===== src/rtl/lcd_bus_arbiter_pkg.sv =====
// lcd_pkg: shared types, default timing and command codes for the
// character-LCD bus arbiter.
//   lcd_state_e  - arbiter FSM state encoding
//   DEF_T_*      - default cycle counts for setup / EN pulse / post-write waits
//   LCD_CMD_*    - HD44780 command codes that need the long execution wait
//   is_slow_cmd  - 1 when a byte is clear or return-home (0x01..0x03, rs=0)
package lcd_pkg;

  typedef enum logic [1:0] {
    ST_IDLE  = 2'd0,
    ST_SETUP = 2'd1,
    ST_PULSE = 2'd2,
    ST_HOLD  = 2'd3
  } lcd_state_e;

  localparam int DEF_T_SETUP = 2;
  localparam int DEF_T_EN    = 16;
  localparam int DEF_T_CMD   = 2500;
  localparam int DEF_T_SLOW  = 90000;

  localparam logic [7:0] LCD_CMD_CLEAR = 8'h01;
  localparam logic [7:0] LCD_CMD_HOME  = 8'h02;

  // Return-home ignores bit 0, so 0x02 and 0x03 are both slow.
  function automatic logic is_slow_cmd(input logic rs, input logic [7:0] data);
    return !rs && ((data == LCD_CMD_CLEAR) || (data[7:1] == LCD_CMD_HOME[7:1]));
  endfunction

endpackage


===== src/rtl/lcd_bus_arbiter_if.sv =====
// lcd_bus_arbiter_if: requester handshakes plus LCD pin bundle.
//   req{0,1}_valid/rs/data : requester -> arbiter byte offer
//   req{0,1}_ready/done    : arbiter -> requester accept / completion pulse
//   busy, LCD_DATA/RS/EN/RW: arbiter status and LCD pins
// modport master = requester/pin side, modport slave = arbiter side.
interface lcd_bus_arbiter_if;
  logic       req0_valid, req0_rs, req0_ready, req0_done;
  logic [7:0] req0_data;
  logic       req1_valid, req1_rs, req1_ready, req1_done;
  logic [7:0] req1_data;
  logic       busy;
  logic [7:0] LCD_DATA;
  logic       LCD_RS, LCD_EN, LCD_RW;

  modport master (
    output req0_valid, req0_rs, req0_data, req1_valid, req1_rs, req1_data,
    input  req0_ready, req0_done, req1_ready, req1_done,
    input  busy, LCD_DATA, LCD_RS, LCD_EN, LCD_RW
  );

  modport slave (
    input  req0_valid, req0_rs, req0_data, req1_valid, req1_rs, req1_data,
    output req0_ready, req0_done, req1_ready, req1_done,
    output busy, LCD_DATA, LCD_RS, LCD_EN, LCD_RW
  );
endinterface


===== src/rtl/lcd_bus_arbiter_rr_grant.sv =====
// lcd_rr_grant: two-way grant selection.
//   i_valid      - requester valids [1:0]
//   i_last_grant - index granted last time
//   o_grant      - index to grant now
// Build option: LCD_ARB_FIXED_PRIO_EN makes requester 0 win every tie.
module lcd_rr_grant (
  input  logic [1:0] i_valid,
  input  logic       i_last_grant,
  output logic       o_grant
);
`ifdef LCD_ARB_FIXED_PRIO_EN
  logic w_unused_last;
  assign w_unused_last = i_last_grant;
  assign o_grant       = i_valid[1] & ~i_valid[0];
`else
  // Tie (or nobody asking): alternate away from the previous owner.
  assign o_grant = (i_valid[0] == i_valid[1]) ? ~i_last_grant : i_valid[1];
`endif
endmodule


===== src/rtl/lcd_bus_arbiter.sv =====
// lcd_bus_arbiter: shares one HD44780 bus between two byte requesters.
//   clk, rst - system clock, synchronous active-high reset
//   bus      - lcd_bus_arbiter_if.slave (handshakes, busy, LCD pins)
// Per accepted byte: T_SETUP cycles of data/RS setup, T_EN cycles EN high,
// then T_CMD (or T_SLOW for clear/home) cycles of execution wait; the owner
// gets a done pulse on the last wait cycle.
// Build option: LCD_ARB_FIXED_PRIO_EN (see lcd_rr_grant).
module lcd_bus_arbiter
  import lcd_pkg::*;
#(
  parameter int T_SETUP = DEF_T_SETUP,
  parameter int T_EN    = DEF_T_EN,
  parameter int T_CMD   = DEF_T_CMD,
  parameter int T_SLOW  = DEF_T_SLOW
) (
  input logic             clk,
  input logic             rst,
  lcd_bus_arbiter_if.slave bus
);
  localparam int T_MAX0 = (T_SLOW > T_CMD) ? T_SLOW : T_CMD;
  localparam int T_MAX1 = (T_EN > T_SETUP) ? T_EN : T_SETUP;
  localparam int T_MAX  = (T_MAX0 > T_MAX1) ? T_MAX0 : T_MAX1;
  localparam int TW     = $clog2(T_MAX + 1);

  localparam logic [TW-1:0] L_SETUP = TW'(T_SETUP);
  localparam logic [TW-1:0] L_EN    = TW'(T_EN);
  localparam logic [TW-1:0] L_CMD   = TW'(T_CMD);
  localparam logic [TW-1:0] L_SLOW  = TW'(T_SLOW);
  localparam logic [TW-1:0] L_ONE   = TW'(1);
  localparam logic [TW-1:0] L_TWO   = TW'(2);

  lcd_state_e    r_state;
  logic [TW-1:0] r_timer;
  logic          r_last_grant, r_owner;
  logic [7:0]    r_data;
  logic          r_rs, r_en, r_done0, r_done1;
  logic          w_grant, w_idle, w_acc;
  logic [TW-1:0] w_tw;

  lcd_rr_grant u_grant (
    .i_valid      ({bus.req1_valid, bus.req0_valid}),
    .i_last_grant (r_last_grant),
    .o_grant      (w_grant)
  );

  assign w_idle         = (r_state == ST_IDLE);
  assign w_acc          = w_idle && (w_grant ? bus.req1_valid : bus.req0_valid);
  // Latched byte lives in the LCD output registers, so Tw derives from them.
  assign w_tw           = is_slow_cmd(r_rs, r_data) ? L_SLOW : L_CMD;

  assign bus.req0_ready = w_idle && !w_grant;
  assign bus.req1_ready = w_idle &&  w_grant;
  assign bus.req0_done  = r_done0;
  assign bus.req1_done  = r_done1;
  assign bus.busy       = !w_idle;
  assign bus.LCD_DATA   = r_data;
  assign bus.LCD_RS     = r_rs;
  assign bus.LCD_EN     = r_en;
  assign bus.LCD_RW     = 1'b0;

  always_ff @(posedge clk) begin
    if (rst) begin
      r_state      <= ST_IDLE;
      r_timer      <= '0;
      r_last_grant <= 1'b1;
      r_owner      <= 1'b0;
      r_data       <= 8'h00;
      r_rs         <= 1'b0;
      r_en         <= 1'b0;
      r_done0      <= 1'b0;
      r_done1      <= 1'b0;
    end else begin
      r_done0 <= 1'b0;
      r_done1 <= 1'b0;
      unique case (r_state)
        ST_IDLE: if (w_acc) begin
          r_owner      <= w_grant;
          r_last_grant <= w_grant;
          r_data       <= w_grant ? bus.req1_data : bus.req0_data;
          r_rs         <= w_grant ? bus.req1_rs   : bus.req0_rs;
          r_timer      <= L_SETUP;
          r_state      <= ST_SETUP;
        end
        ST_SETUP: if (r_timer == L_ONE) begin
          r_en    <= 1'b1;
          r_timer <= L_EN;
          r_state <= ST_PULSE;
        end else r_timer <= r_timer - L_ONE;
        ST_PULSE: if (r_timer == L_ONE) begin
          r_en    <= 1'b0;
          r_timer <= w_tw;
          r_state <= ST_HOLD;
          // One-cycle hold: the first HOLD cycle is already the last.
          if (w_tw == L_ONE) begin
            r_done0 <= !r_owner;
            r_done1 <=  r_owner;
          end
        end else r_timer <= r_timer - L_ONE;
        ST_HOLD: begin
          // Done is registered, so raise it one count early.
          if (r_timer == L_TWO) begin
            r_done0 <= !r_owner;
            r_done1 <=  r_owner;
          end
          if (r_timer == L_ONE) begin
            r_timer <= '0;
            r_state <= ST_IDLE;
          end else r_timer <= r_timer - L_ONE;
        end
        default: r_state <= ST_IDLE;
      endcase
    end
  end
endmodule


===== src/flat_wrapper.sv =====
// flat-port wrapper written by rule: the top's interface ports become plain ports
module lcd_bus_arbiter_flat import lcd_pkg::*;
#(
  parameter int T_SETUP = DEF_T_SETUP,
  parameter int T_EN    = DEF_T_EN,
  parameter int T_CMD   = DEF_T_CMD,
  parameter int T_SLOW  = DEF_T_SLOW
)
  (clk, rst, bus_req0_valid, bus_req0_rs, bus_req0_data, bus_req1_valid, bus_req1_rs, bus_req1_data, bus_req0_ready, bus_req0_done, bus_req1_ready, bus_req1_done, bus_busy, bus_LCD_DATA, bus_LCD_RS, bus_LCD_EN, bus_LCD_RW);
  lcd_bus_arbiter_if bus_i ();
  input logic clk;
  input logic rst;
  input wire logic [$bits(bus_i.req0_valid)-1:0] bus_req0_valid;
  input wire logic [$bits(bus_i.req0_rs)-1:0] bus_req0_rs;
  input wire logic [$bits(bus_i.req0_data)-1:0] bus_req0_data;
  input wire logic [$bits(bus_i.req1_valid)-1:0] bus_req1_valid;
  input wire logic [$bits(bus_i.req1_rs)-1:0] bus_req1_rs;
  input wire logic [$bits(bus_i.req1_data)-1:0] bus_req1_data;
  output wire logic [$bits(bus_i.req0_ready)-1:0] bus_req0_ready;
  output wire logic [$bits(bus_i.req0_done)-1:0] bus_req0_done;
  output wire logic [$bits(bus_i.req1_ready)-1:0] bus_req1_ready;
  output wire logic [$bits(bus_i.req1_done)-1:0] bus_req1_done;
  output wire logic [$bits(bus_i.busy)-1:0] bus_busy;
  output wire logic [$bits(bus_i.LCD_DATA)-1:0] bus_LCD_DATA;
  output wire logic [$bits(bus_i.LCD_RS)-1:0] bus_LCD_RS;
  output wire logic [$bits(bus_i.LCD_EN)-1:0] bus_LCD_EN;
  output wire logic [$bits(bus_i.LCD_RW)-1:0] bus_LCD_RW;
  assign bus_i.req0_valid = bus_req0_valid;
  assign bus_i.req0_rs = bus_req0_rs;
  assign bus_i.req0_data = bus_req0_data;
  assign bus_i.req1_valid = bus_req1_valid;
  assign bus_i.req1_rs = bus_req1_rs;
  assign bus_i.req1_data = bus_req1_data;
  assign bus_req0_ready = bus_i.req0_ready;
  assign bus_req0_done = bus_i.req0_done;
  assign bus_req1_ready = bus_i.req1_ready;
  assign bus_req1_done = bus_i.req1_done;
  assign bus_busy = bus_i.busy;
  assign bus_LCD_DATA = bus_i.LCD_DATA;
  assign bus_LCD_RS = bus_i.LCD_RS;
  assign bus_LCD_EN = bus_i.LCD_EN;
  assign bus_LCD_RW = bus_i.LCD_RW;
  lcd_bus_arbiter #(.T_SETUP(T_SETUP), .T_EN(T_EN), .T_CMD(T_CMD), .T_SLOW(T_SLOW)) u_core (.clk(clk), .rst(rst), .bus(bus_i));
endmodule

===== config.mk =====
export PLATFORM = ihp-sg13g2
export DESIGN_NAME = lcd_bus_arbiter_flat
export DESIGN_NICKNAME = d
export VERILOG_FILES = /design/src/rtl/lcd_bus_arbiter_pkg.sv /design/src/rtl/lcd_bus_arbiter_if.sv /design/src/rtl/lcd_bus_arbiter_rr_grant.sv /design/src/rtl/lcd_bus_arbiter.sv /design/src/flat_wrapper.sv
export SDC_FILE = /design/constraint.sdc
export NUM_CORES = 1
export LEC_CHECK = 0
export CORE_ASPECT_RATIO = 1.2
export CORE_MARGIN = 30
export CORE_UTILIZATION = 50
export CTS_CLUSTER_DIAMETER = 60
export DETAILED_ROUTE_END_ITERATION = 10
export DONT_BUFFER_PORTS = 1
export PLACE_DENSITY = 0.7
export SYNTH_ARGS = -nofsm -noshare
export SYNTH_HDL_FRONTEND = slang
export SYNTH_SLANG_ARGS = --single-unit

===== constraint.sdc =====
create_clock -name clk -period 1.3 [get_ports clk]
set_input_delay 0.13 -clock clk [delete_from_list [all_inputs] [get_ports clk]]
set_output_delay 0.13 -clock clk [all_outputs]
set_load 0.05 [all_outputs]

== Yosys cells after proc, flatten, opt, wreduce, memory -nomap -nowiden ==
Index checks and enable logic that the tools add are counted.
Operators by class
  eq/ne operators: 13
  multiplexer cells: 26
  $add $sub $neg: 1
  bitwise gates (word level): 1
  reductions and logical operators: 14
Operators with widths (count)
  $mux W17: 5
  $pmux W17 S4: 1
  $eq A17 B1 Y1 const B: 2
  $eq A17 B2 Y1 const B: 1
  $sub A17 B1 Y17 const B: 1
  $mux W1: 11
  $eq A8 B1 Y1 const B: 1
  $mux W2: 4
  $mux W8: 1
  $pmux W2 S4: 1
  $eq A7 B1 Y1 const B: 1
  $ne A2 B1 Y1 const B: 3
  $pmux W1 S2: 3
  $eq A2 B2 Y1 const B: 2
  $logic_and A1 B1 Y1: 4
  $logic_not A1 Y1: 4
  $reduce_and A4 Y1: 1
  $reduce_and A3 Y1: 1
  $eq A2 B1 Y1 const B: 1
  $logic_not A2 Y1: 1
  $ne A2 B2 Y1 const B: 1
  $reduce_and A2 Y1: 1
  $reduce_bool A2 Y1: 1
  $eq A1 B1 Y1: 1
  2 further kinds: 2
Word-level totals
  input port bits: 22
  output and inout port bits: 16
  word-level logic and storage cells: 64
  bits in registers: 33

== Logic depth before layout (Yosys ltp) ==
Gate-level depths: netlist of run 1.
  depth in word-level cells: 8
  mapped depth: 7
  gate-level depth less buffers: 6

== Hierarchy ==
Synthesis of run 1 repeated with hierarchy kept, for this count alone.
Second synthesis, totals
  cell total of the unflattened synthesis: 210
  area total of the unflattened synthesis: 3333.0 um^2
By module, submodules not included
  lcd_bus_arbiter: area each 3294.9 um^2, instances 1, cells each 206
  lcd_rr_grant: area each 38.1 um^2, instances 1, cells each 4

== Worst setup path after synthesis of run 1 ==
Ideal clock, no wire load.
  kind: reg2reg
  from: reg u_core.r_state[1]
  to: reg u_core.r_timer[16]
  path buffers: 0
  path slack: -4 ps
  library setup time: 126 ps
  stages on the path, launching flop included: 7
  arrival: 1178 ps
  required time: 1174 ps
  cells stage by stage: dfrbpq_1 > nor2_1 > inv_1 > nand3_1 > nor3_1 > mux2_1 > a21oi_1
Between the ends
  word-level cells in the longest chain between the ends: 3
RTL lines
  from (decl): line lcd_bus_arbiter.sv:32  | lcd_state_e r_state;
  from (signal assigned): line lcd_bus_arbiter.sv:63  | r_state <= ST_IDLE;
  from (signal assigned): line lcd_bus_arbiter.sv:82  | r_state <= ST_SETUP;
  from (signal assigned): line lcd_bus_arbiter.sv:87  | r_state <= ST_PULSE;
  branches (longest 3 deep; another with $pmux W17 S4)
  to (signal assigned): line lcd_bus_arbiter.sv:88  | end else r_timer <= r_timer - L_ONE;
  to (signal assigned): line lcd_bus_arbiter.sv:91  | r_timer <= w_tw;
  to (signal assigned): line lcd_bus_arbiter.sv:98  | end else r_timer <= r_timer - L_ONE;
  to (decl): line lcd_bus_arbiter.sv:33  | logic [TW-1:0] r_timer;
Parallel ways; which one is timed is not known.
A chain may end at the register's enable or synchronous reset.

== Final worst setup path of run 1 ==
  from: reg u_core.r_timer[9]
  to: reg u_core.r_timer[6]
Between the ends
  word-level cells in the longest chain between the ends: 3
RTL lines
  $eq A17 B1 Y1 (*): line lcd_bus_arbiter.sv:84, lcd_bus_arbiter.sv:89, lcd_bus_arbiter.sv:105
  $mux W17 (on tied branches): line lcd_bus_arbiter.sv:105, lcd_bus_arbiter.sv:84, lcd_bus_arbiter.sv:89
  $pmux W17 S4 (*): line lcd_bus_arbiter.sv:75  | unique case (r_state)
Mark *: on every way between the ends. The rest lies on a longest branch, timed or not.

==> flow_summary.json, run 1 <==
{
  "synth_comb_area_leader": "simple AND/OR/NAND/NOR gates",
  "skew_ps": 4.29,
  "syn_area_per_cell_um2": 16.4,
  "start_util": 0.520,
  "max_freq_mhz": 817,
  "finalCriticalPeriod_ps": 1220,
  "cp-end-kind": "flop",
  "drt_iter0_markers": 72,
  "critPathMaxFanout": 4,
  "yosys.area_share.simple": 0.301,
  "drv_fanout": 0,
  "hpwlAfterDp_um": 5270,
  "drc": 0,
  "clk_latency_ps": 220,
  "clk_pin_slew_worst_paths_ps": 40,
  "port_buffers": 0,
  "hold_violations": 0,
  "dieArea_um2": 20100,
  "cts_made_buffers": 9,
  "grt_overflow": 0,
  "synth_xor_xnor_area_share": 0.00869,
  "setup_viol_count_final": 0,
  "rrSetupSlack_ps": 80,
  "fin_nets": 309,
  "critPathKind": "flop to flop",
  "gp_congestion": 0.508,
  "synthesis.area_um2": 3340,
  "drt_wl_total_um": 6860,
  "num_tap_cells": 0,
  "diodes": 0,
  "via_count": 1588,
  "cp_slowest_cell": "dfrbpq_1",
  "rsz0062_at_grt": "true",
  "worst_ep_arrival_time_ps": 1300,
  "setup_tns_ps": 0,
  "path_cells": "nor4_2, nand3b_1, buf_4, nor4_2, buf_2, nand2b_1, a221oi_1",
  "io_pins": 38,
  "avgViaCountPerCell": 5.44,
  "grt_max_degree": 29,
  "mostFrequentLayoutCells": "38 x buf_1, 33 x tiehi, 32 x dfrbpq_1",
  "ys_seq_area_frac": 0.484,
  "finalCritPeriodShare": 0.942,
  "syn_to_final_growth_pct": 23.3,
  "grt_pass1_vias": 1556,
  "dp_worst_setup_slack_ps": -12.0,
  "fp.dieH_um": 150,
  "row_count": 23,
  "core_area_um2": 6430,
  "antenna_found_initial": 0,
  "clock_path_buffers": 2,
  "ys_ff_latch": 33,
  "synth_cells": 204,
  "hold_class": "input port to flop",
  "worst_slew_pin_slew_ps": 262,
  "setup_ws_ps": 76.0,
  "firstDrtPassIters": 4,
  "path_buf_inv": 2,
  "slew_viol_final": 0,
  "path_delay_family": "simple AND/OR/NAND/NOR gates",
  "power.static_leakage_nw": 162,
  "relSlewSlack": 0.896,
  "track_usage": 0.0460,
  "cts_root_buffer": "buf_4",
  "power_density_nw_per_um2": 684,
  "tritoncts": "built",
  "yosysWarningCount": 1,
  "antenna_left": 0,
  "die-width_um": 135,
  "max-cap-violations": 0,
  "cp_common_cell": "nor4_2",
  "synth_compound_area_frac": 0.0809,
  "synth_cell_types": 32,
  "cts_sinks": 33,
  "wl_per_cell_um": 23.5,
  "worstPathRequired_ps": 1380,
  "crit_path_start_kind": "flop",
  "outcome": "finished clean",
  "htreeDepth": 3,
  "drive_gt1_frac": 0.113,
  "grt_pass1_wl_um": 9940,
  "critPathMaxStageDelay_ps": 190,
  "synthMuxAreaShare": 0.0874,
  "irDropWorstVdd_uv": 11600,
  "final_common_cell": "buf_1",
  "fin_util": 0.641
}
[power breakdown]
part	switching, mW	internal [mW]	total (mW)
logic	0.407	0.299	0.706
clock network	0.253	0.270	0.522
registers	0.0668	1.53	1.59
total	0.726	2.09	2.82
[repair_timing]
item | CTS | global route
endpoints found under the setup margin | 5 | 15
setup buffers | 1 | 6
hold endpoints to repair | 28 | 1
hold buffers | 1 | 1
gates resized for setup | 1 | 7
pin swaps | 0 | 4
[synth_stat cells, drive strengths merged]
cell | n | area share
dfrbpq | 33 | 0.48
nor2 | 32 | 0.069
nor3 | 19 | 0.052
a21oi | 16 | 0.043
mux2 | 16 | 0.087
nand2 | 13 | 0.029
buf | 11 | 0.026
nor4 | 11 | 0.049
nand3 | 10 | 0.027
nand2b | 7 | 0.019
inv | 5 | 0.0081
o21ai | 5 | 0.014
a21o | 4 | 0.015
nand3b | 4 | 0.015
and2 | 3 | 0.0081
a221oi | 2 | 0.0087
nor2b | 2 | 0.0054
or2 | 2 | 0.0060
or3 | 2 | 0.0081
or4 | 2 | 0.0092
nand4 | 1 | 0.0033
tiehi | 1 | 0.0022
tielo | 1 | 0.0022
xnor2 | 1 | 0.0043
xor2 | 1 | 0.0043
[metrics by stage]
stage | total power [mW] | instance area (µm²) | cells | hold WS (ps)
after detailed placement | 2.25 | 3800 | 262 | 200
after global placement | 2.24 | 3800 | 262 | 199
final | 2.82 | 4120 | 292 | 33.5
after floorplan | 2.09 | 3570 | 236 | 239
after CTS | 2.80 | 4000 | 280 | 2.59
after global routing | 2.94 | 4120 | 292 | 19.1
[sequential cells by signal (all words and copies together) (netlist names)]
| signal | flops |
|---|---|
| u_core.r_timer | 17 |
| u_core.bus.LCD_DATA | 8 |
| u_core.r_state | 2 |
| u_core.bus.LCD_EN | 1 |
| u_core.bus.LCD_RS | 1 |
| u_core.bus.req0_done | 1 |
| u_core.bus.req1_done | 1 |
| u_core.r_last_grant | 1 |
| u_core.r_owner | 1 |
[per-layer routing]
| metal | routed length (µm) | global-route usage | vias to the layer above | share of wire |
|---|---|---|---|---|
| Metal5 | 0 | 0 | - | 0 |
| Metal4 | 151 | 0 | 0 | 0.022 |
| Metal2 | 4110 | 0.126 | 684 | 0.60 |
| Metal3 | 2600 | 0.0655 | 24 | 0.38 |
| Metal1 | - | - | 880 | - |
[cells by family (layout without fill, tap and decap cells)]
group / count (synthesis) / in the layout
mux: 16 / 16
other cells: 2 / 34
simple gates: 108 / 108
flops: 33 / 33
xor+xnor: 2 / 2
compound gates: 27 / 27
buf+inv: 16 / 72
[path summary, 6_finish.rpt]
kind	from	to	depth (start not counted)
hold / removal	rst	u_core.r_timer[1]	2
setup / recovery	u_core.r_timer[9]	u_core.r_timer[6]	7
setup reg to reg	u_core.r_timer[9]	u_core.r_timer[6]	7
hold reg to reg	u_core.r_owner	u_core.bus.req0_done	1
[layout make-up]
| class | instances | area, µm² |
|---|---|---|
| tie cells | 34 | 247 |
| clock buffers | 9 | 131 |
| multi-input cells | 153 | 1610 |
| repair buffers | 51 | 448 |
| fillers | 335 | 2300 |
| flip-flops and latches | 33 | 1620 |
| inverters | 5 | 29.0 |
| clock inverters | 7 | 38.1 |
No activity file was read; power rests on OpenSTA's default activity.
==> run 2, diff against run 1 <==
--- a/config.mk
+++ b/config.mk
@@ -11,7 +11,7 @@
 export CTS_CLUSTER_DIAMETER = 60
 export DETAILED_ROUTE_END_ITERATION = 10
 export DONT_BUFFER_PORTS = 1
-export PLACE_DENSITY = 0.7
+export PLACE_DENSITY = 0.67
 export SYNTH_ARGS = -nofsm -noshare
 export SYNTH_HDL_FRONTEND = slang
 export SYNTH_SLANG_ARGS = --single-unit
==> flow_summary.json, run 2 (synthesized netlist as in run 1, its figures left out) <==
{
  "use_metal3": 0.0715,
  "cts_sinks": 33,
  "drv_fanout": 0,
  "stdcell_area_um2": 4150,
  "p_sw_uw": 748,
  "drive_gt1_frac": 0.130,
  "track_usage": 0.0483,
  "firstDrtPassIters": 4,
  "die-width_um": 135,
  "grt_overflow": 0,
  "num_tap_cells": 0,
  "hpwlAfterDp_um": 5230,
  "top_register": "u_core.r_timer",
  "htreeDepth": 3,
  "start_util": 0.520,
  "fp.dieH_um": 150,
  "io_pins": 38,
  "power.static_leakage_nw": 162,
  "avgViaCountPerCell": 5.79,
  "largest_reg_flops": 17,
  "mostFrequentLayoutCells": "37 x buf_1, 33 x tiehi, 32 x nor2_1",
  "critPathKind": "flop to flop",
  "swShare": 0.261,
  "worst_slew_pin_slew_ps": 277,
  "max-cap-violations": 0,
  "antenna_found_initial": 0,
  "dr_wl_metal4_um": 375,
  "irDropWorstVdd_uv": 6970,
  "setup_tns_ps": 0,
  "max_freq_mhz": 787,
  "hold_violations": 0,
  "dieArea_um2": 20100,
  "drt_iter0_markers": 113,
  "setup_viol_count_final": 0,
  "tritoncts": "built",
  "seq_area_um2": 1620,
  "power_density_nw_per_um2": 690,
  "diodes": 0,
  "wl_metal3_um": 2780,
  "core_area_um2": 6430,
  "drc": 0,
  "stdcell_count": 293,
  "finalCriticalPeriod_ps": 1270,
  "cts_made_buffers": 9,
  "wl_metal2_um": 3880,
  "worstPathRequired_ps": 1390,
  "port_buffers": 0,
  "internal-power_mw": 2.11,
  "fin_nets": 310,
  "slew_viol_final": 0,
  "skew_ps": 5.65,
  "grtUsagemetal2": 0.127,
  "dpl_cell_area_um2": 3760,
  "fill_cells": 333,
  "finalCritPeriodShare": 0.978,
  "setup_ws_ps": 29.2,
  "hold_class": "input port to flop",
  "antenna_left": 0,
  "crit_path_start_kind": "flop",
  "wl_per_cell_um": 24.1,
  "dp.cells": 257,
  "grt-busiest-layer": "Metal2",
  "gp_congestion": 0.521,
  "drt_wl_total_um": 7050,
  "final_common_cell": "buf_1",
  "p_clk_frac": 0.181,
  "cts_root_buffer": "buf_4",
  "clk_latency_ps": 220,
  "outcome": "finished clean",
  "clk_pin_slew_worst_paths_ps": 40,
  "grt_pass1_vias": 1554,
  "worst_ep_arrival_time_ps": 1360,
  "via_count": 1697,
  "clock_path_buffers": 2,
  "cp-end-kind": "flop",
  "relSlewSlack": 0.889,
  "grt_max_degree": 29,
  "fin_util": 0.645,
  "grt_pass1_wl_um": 10400,
  "seq_power_share": 0.558,
  "p_comb_frac": 0.261,
  "gr-usage-metal4": 0.000460,
  "syn_to_final_growth_pct": 24.1,
  "multi_input_area_um2": 1630,
  "critPathMaxFanout": 5,
  "row_count": 23,
  "dp_worst_setup_slack_ps": 12.0
}
==> run 2: through the flow <==
| stage | power, mW | hold WS [ps] |
|---|---|---|
| 5_1_grt | 3.00 | 4.47 |
| 3_3_place_gp | 2.23 | 203 |
| 6_report | 2.86 | 24.6 |
| 2_1_floorplan | 2.09 | 239 |
| 3_5_place_dp | 2.24 | 205 |
| 4_1_cts | 2.82 | 15.4 |
==> run 2: final timing paths <==
kind,slack [ps],from,end,depth (start not counted)
max,30,u_core.r_timer[5],u_core.r_timer[6],6
min,20,rst,u_core.r_timer[1],2
max reg2reg,30,u_core.r_timer[5],u_core.r_timer[6],6
min reg2reg,260,u_core.r_owner,u_core.bus.req0_done,1
==> run 2: cell type report <==
| cell class | count | share of cell area |
|---|---|---|
| inverter | 5 | 0.00656 |
| sequential | 33 | 0.391 |
| clock inverter | 7 | 0.00919 |
| tie | 34 | 0.0595 |
| timing repair buffer | 52 | 0.109 |
| clock buffer | 9 | 0.0315 |
| multi-input combinational | 153 | 0.393 |
==> run 2: per-layer routing <==
layer	part of all wire	up-vias
Metal5	0.0018	-
Metal4	0.053	3
Metal3	0.39	86
Metal1	-	880
Metal2	0.55	728
==> run 2: repair_timing <==
item,in CTS,in global routing
hold endpoints to repair,28,0
gates resized for setup,0,9
setup buffers,4,9
pin swaps,0,11
hold buffers,2,0
setup endpoints to repair,1,15
==> run 2: power by group through the flow <==
stage	registers [mW]	clock network [mW]	logic, mW
floorplan	1.66	0	0.426
global placement	1.61	0	0.620
detailed placement	1.61	0	0.630
CTS	1.60	0.536	0.693
global route	1.61	0.576	0.815
finish	1.60	0.519	0.746
==> run 2: critical path, stage by stage (launching register included) <==
cell and delay, ps:
dfrbpq_1 190, nor4_2 230, nand2_2 160, nor4_2 180, buf_2 140, nand2b_1 90
a221oi_1 140
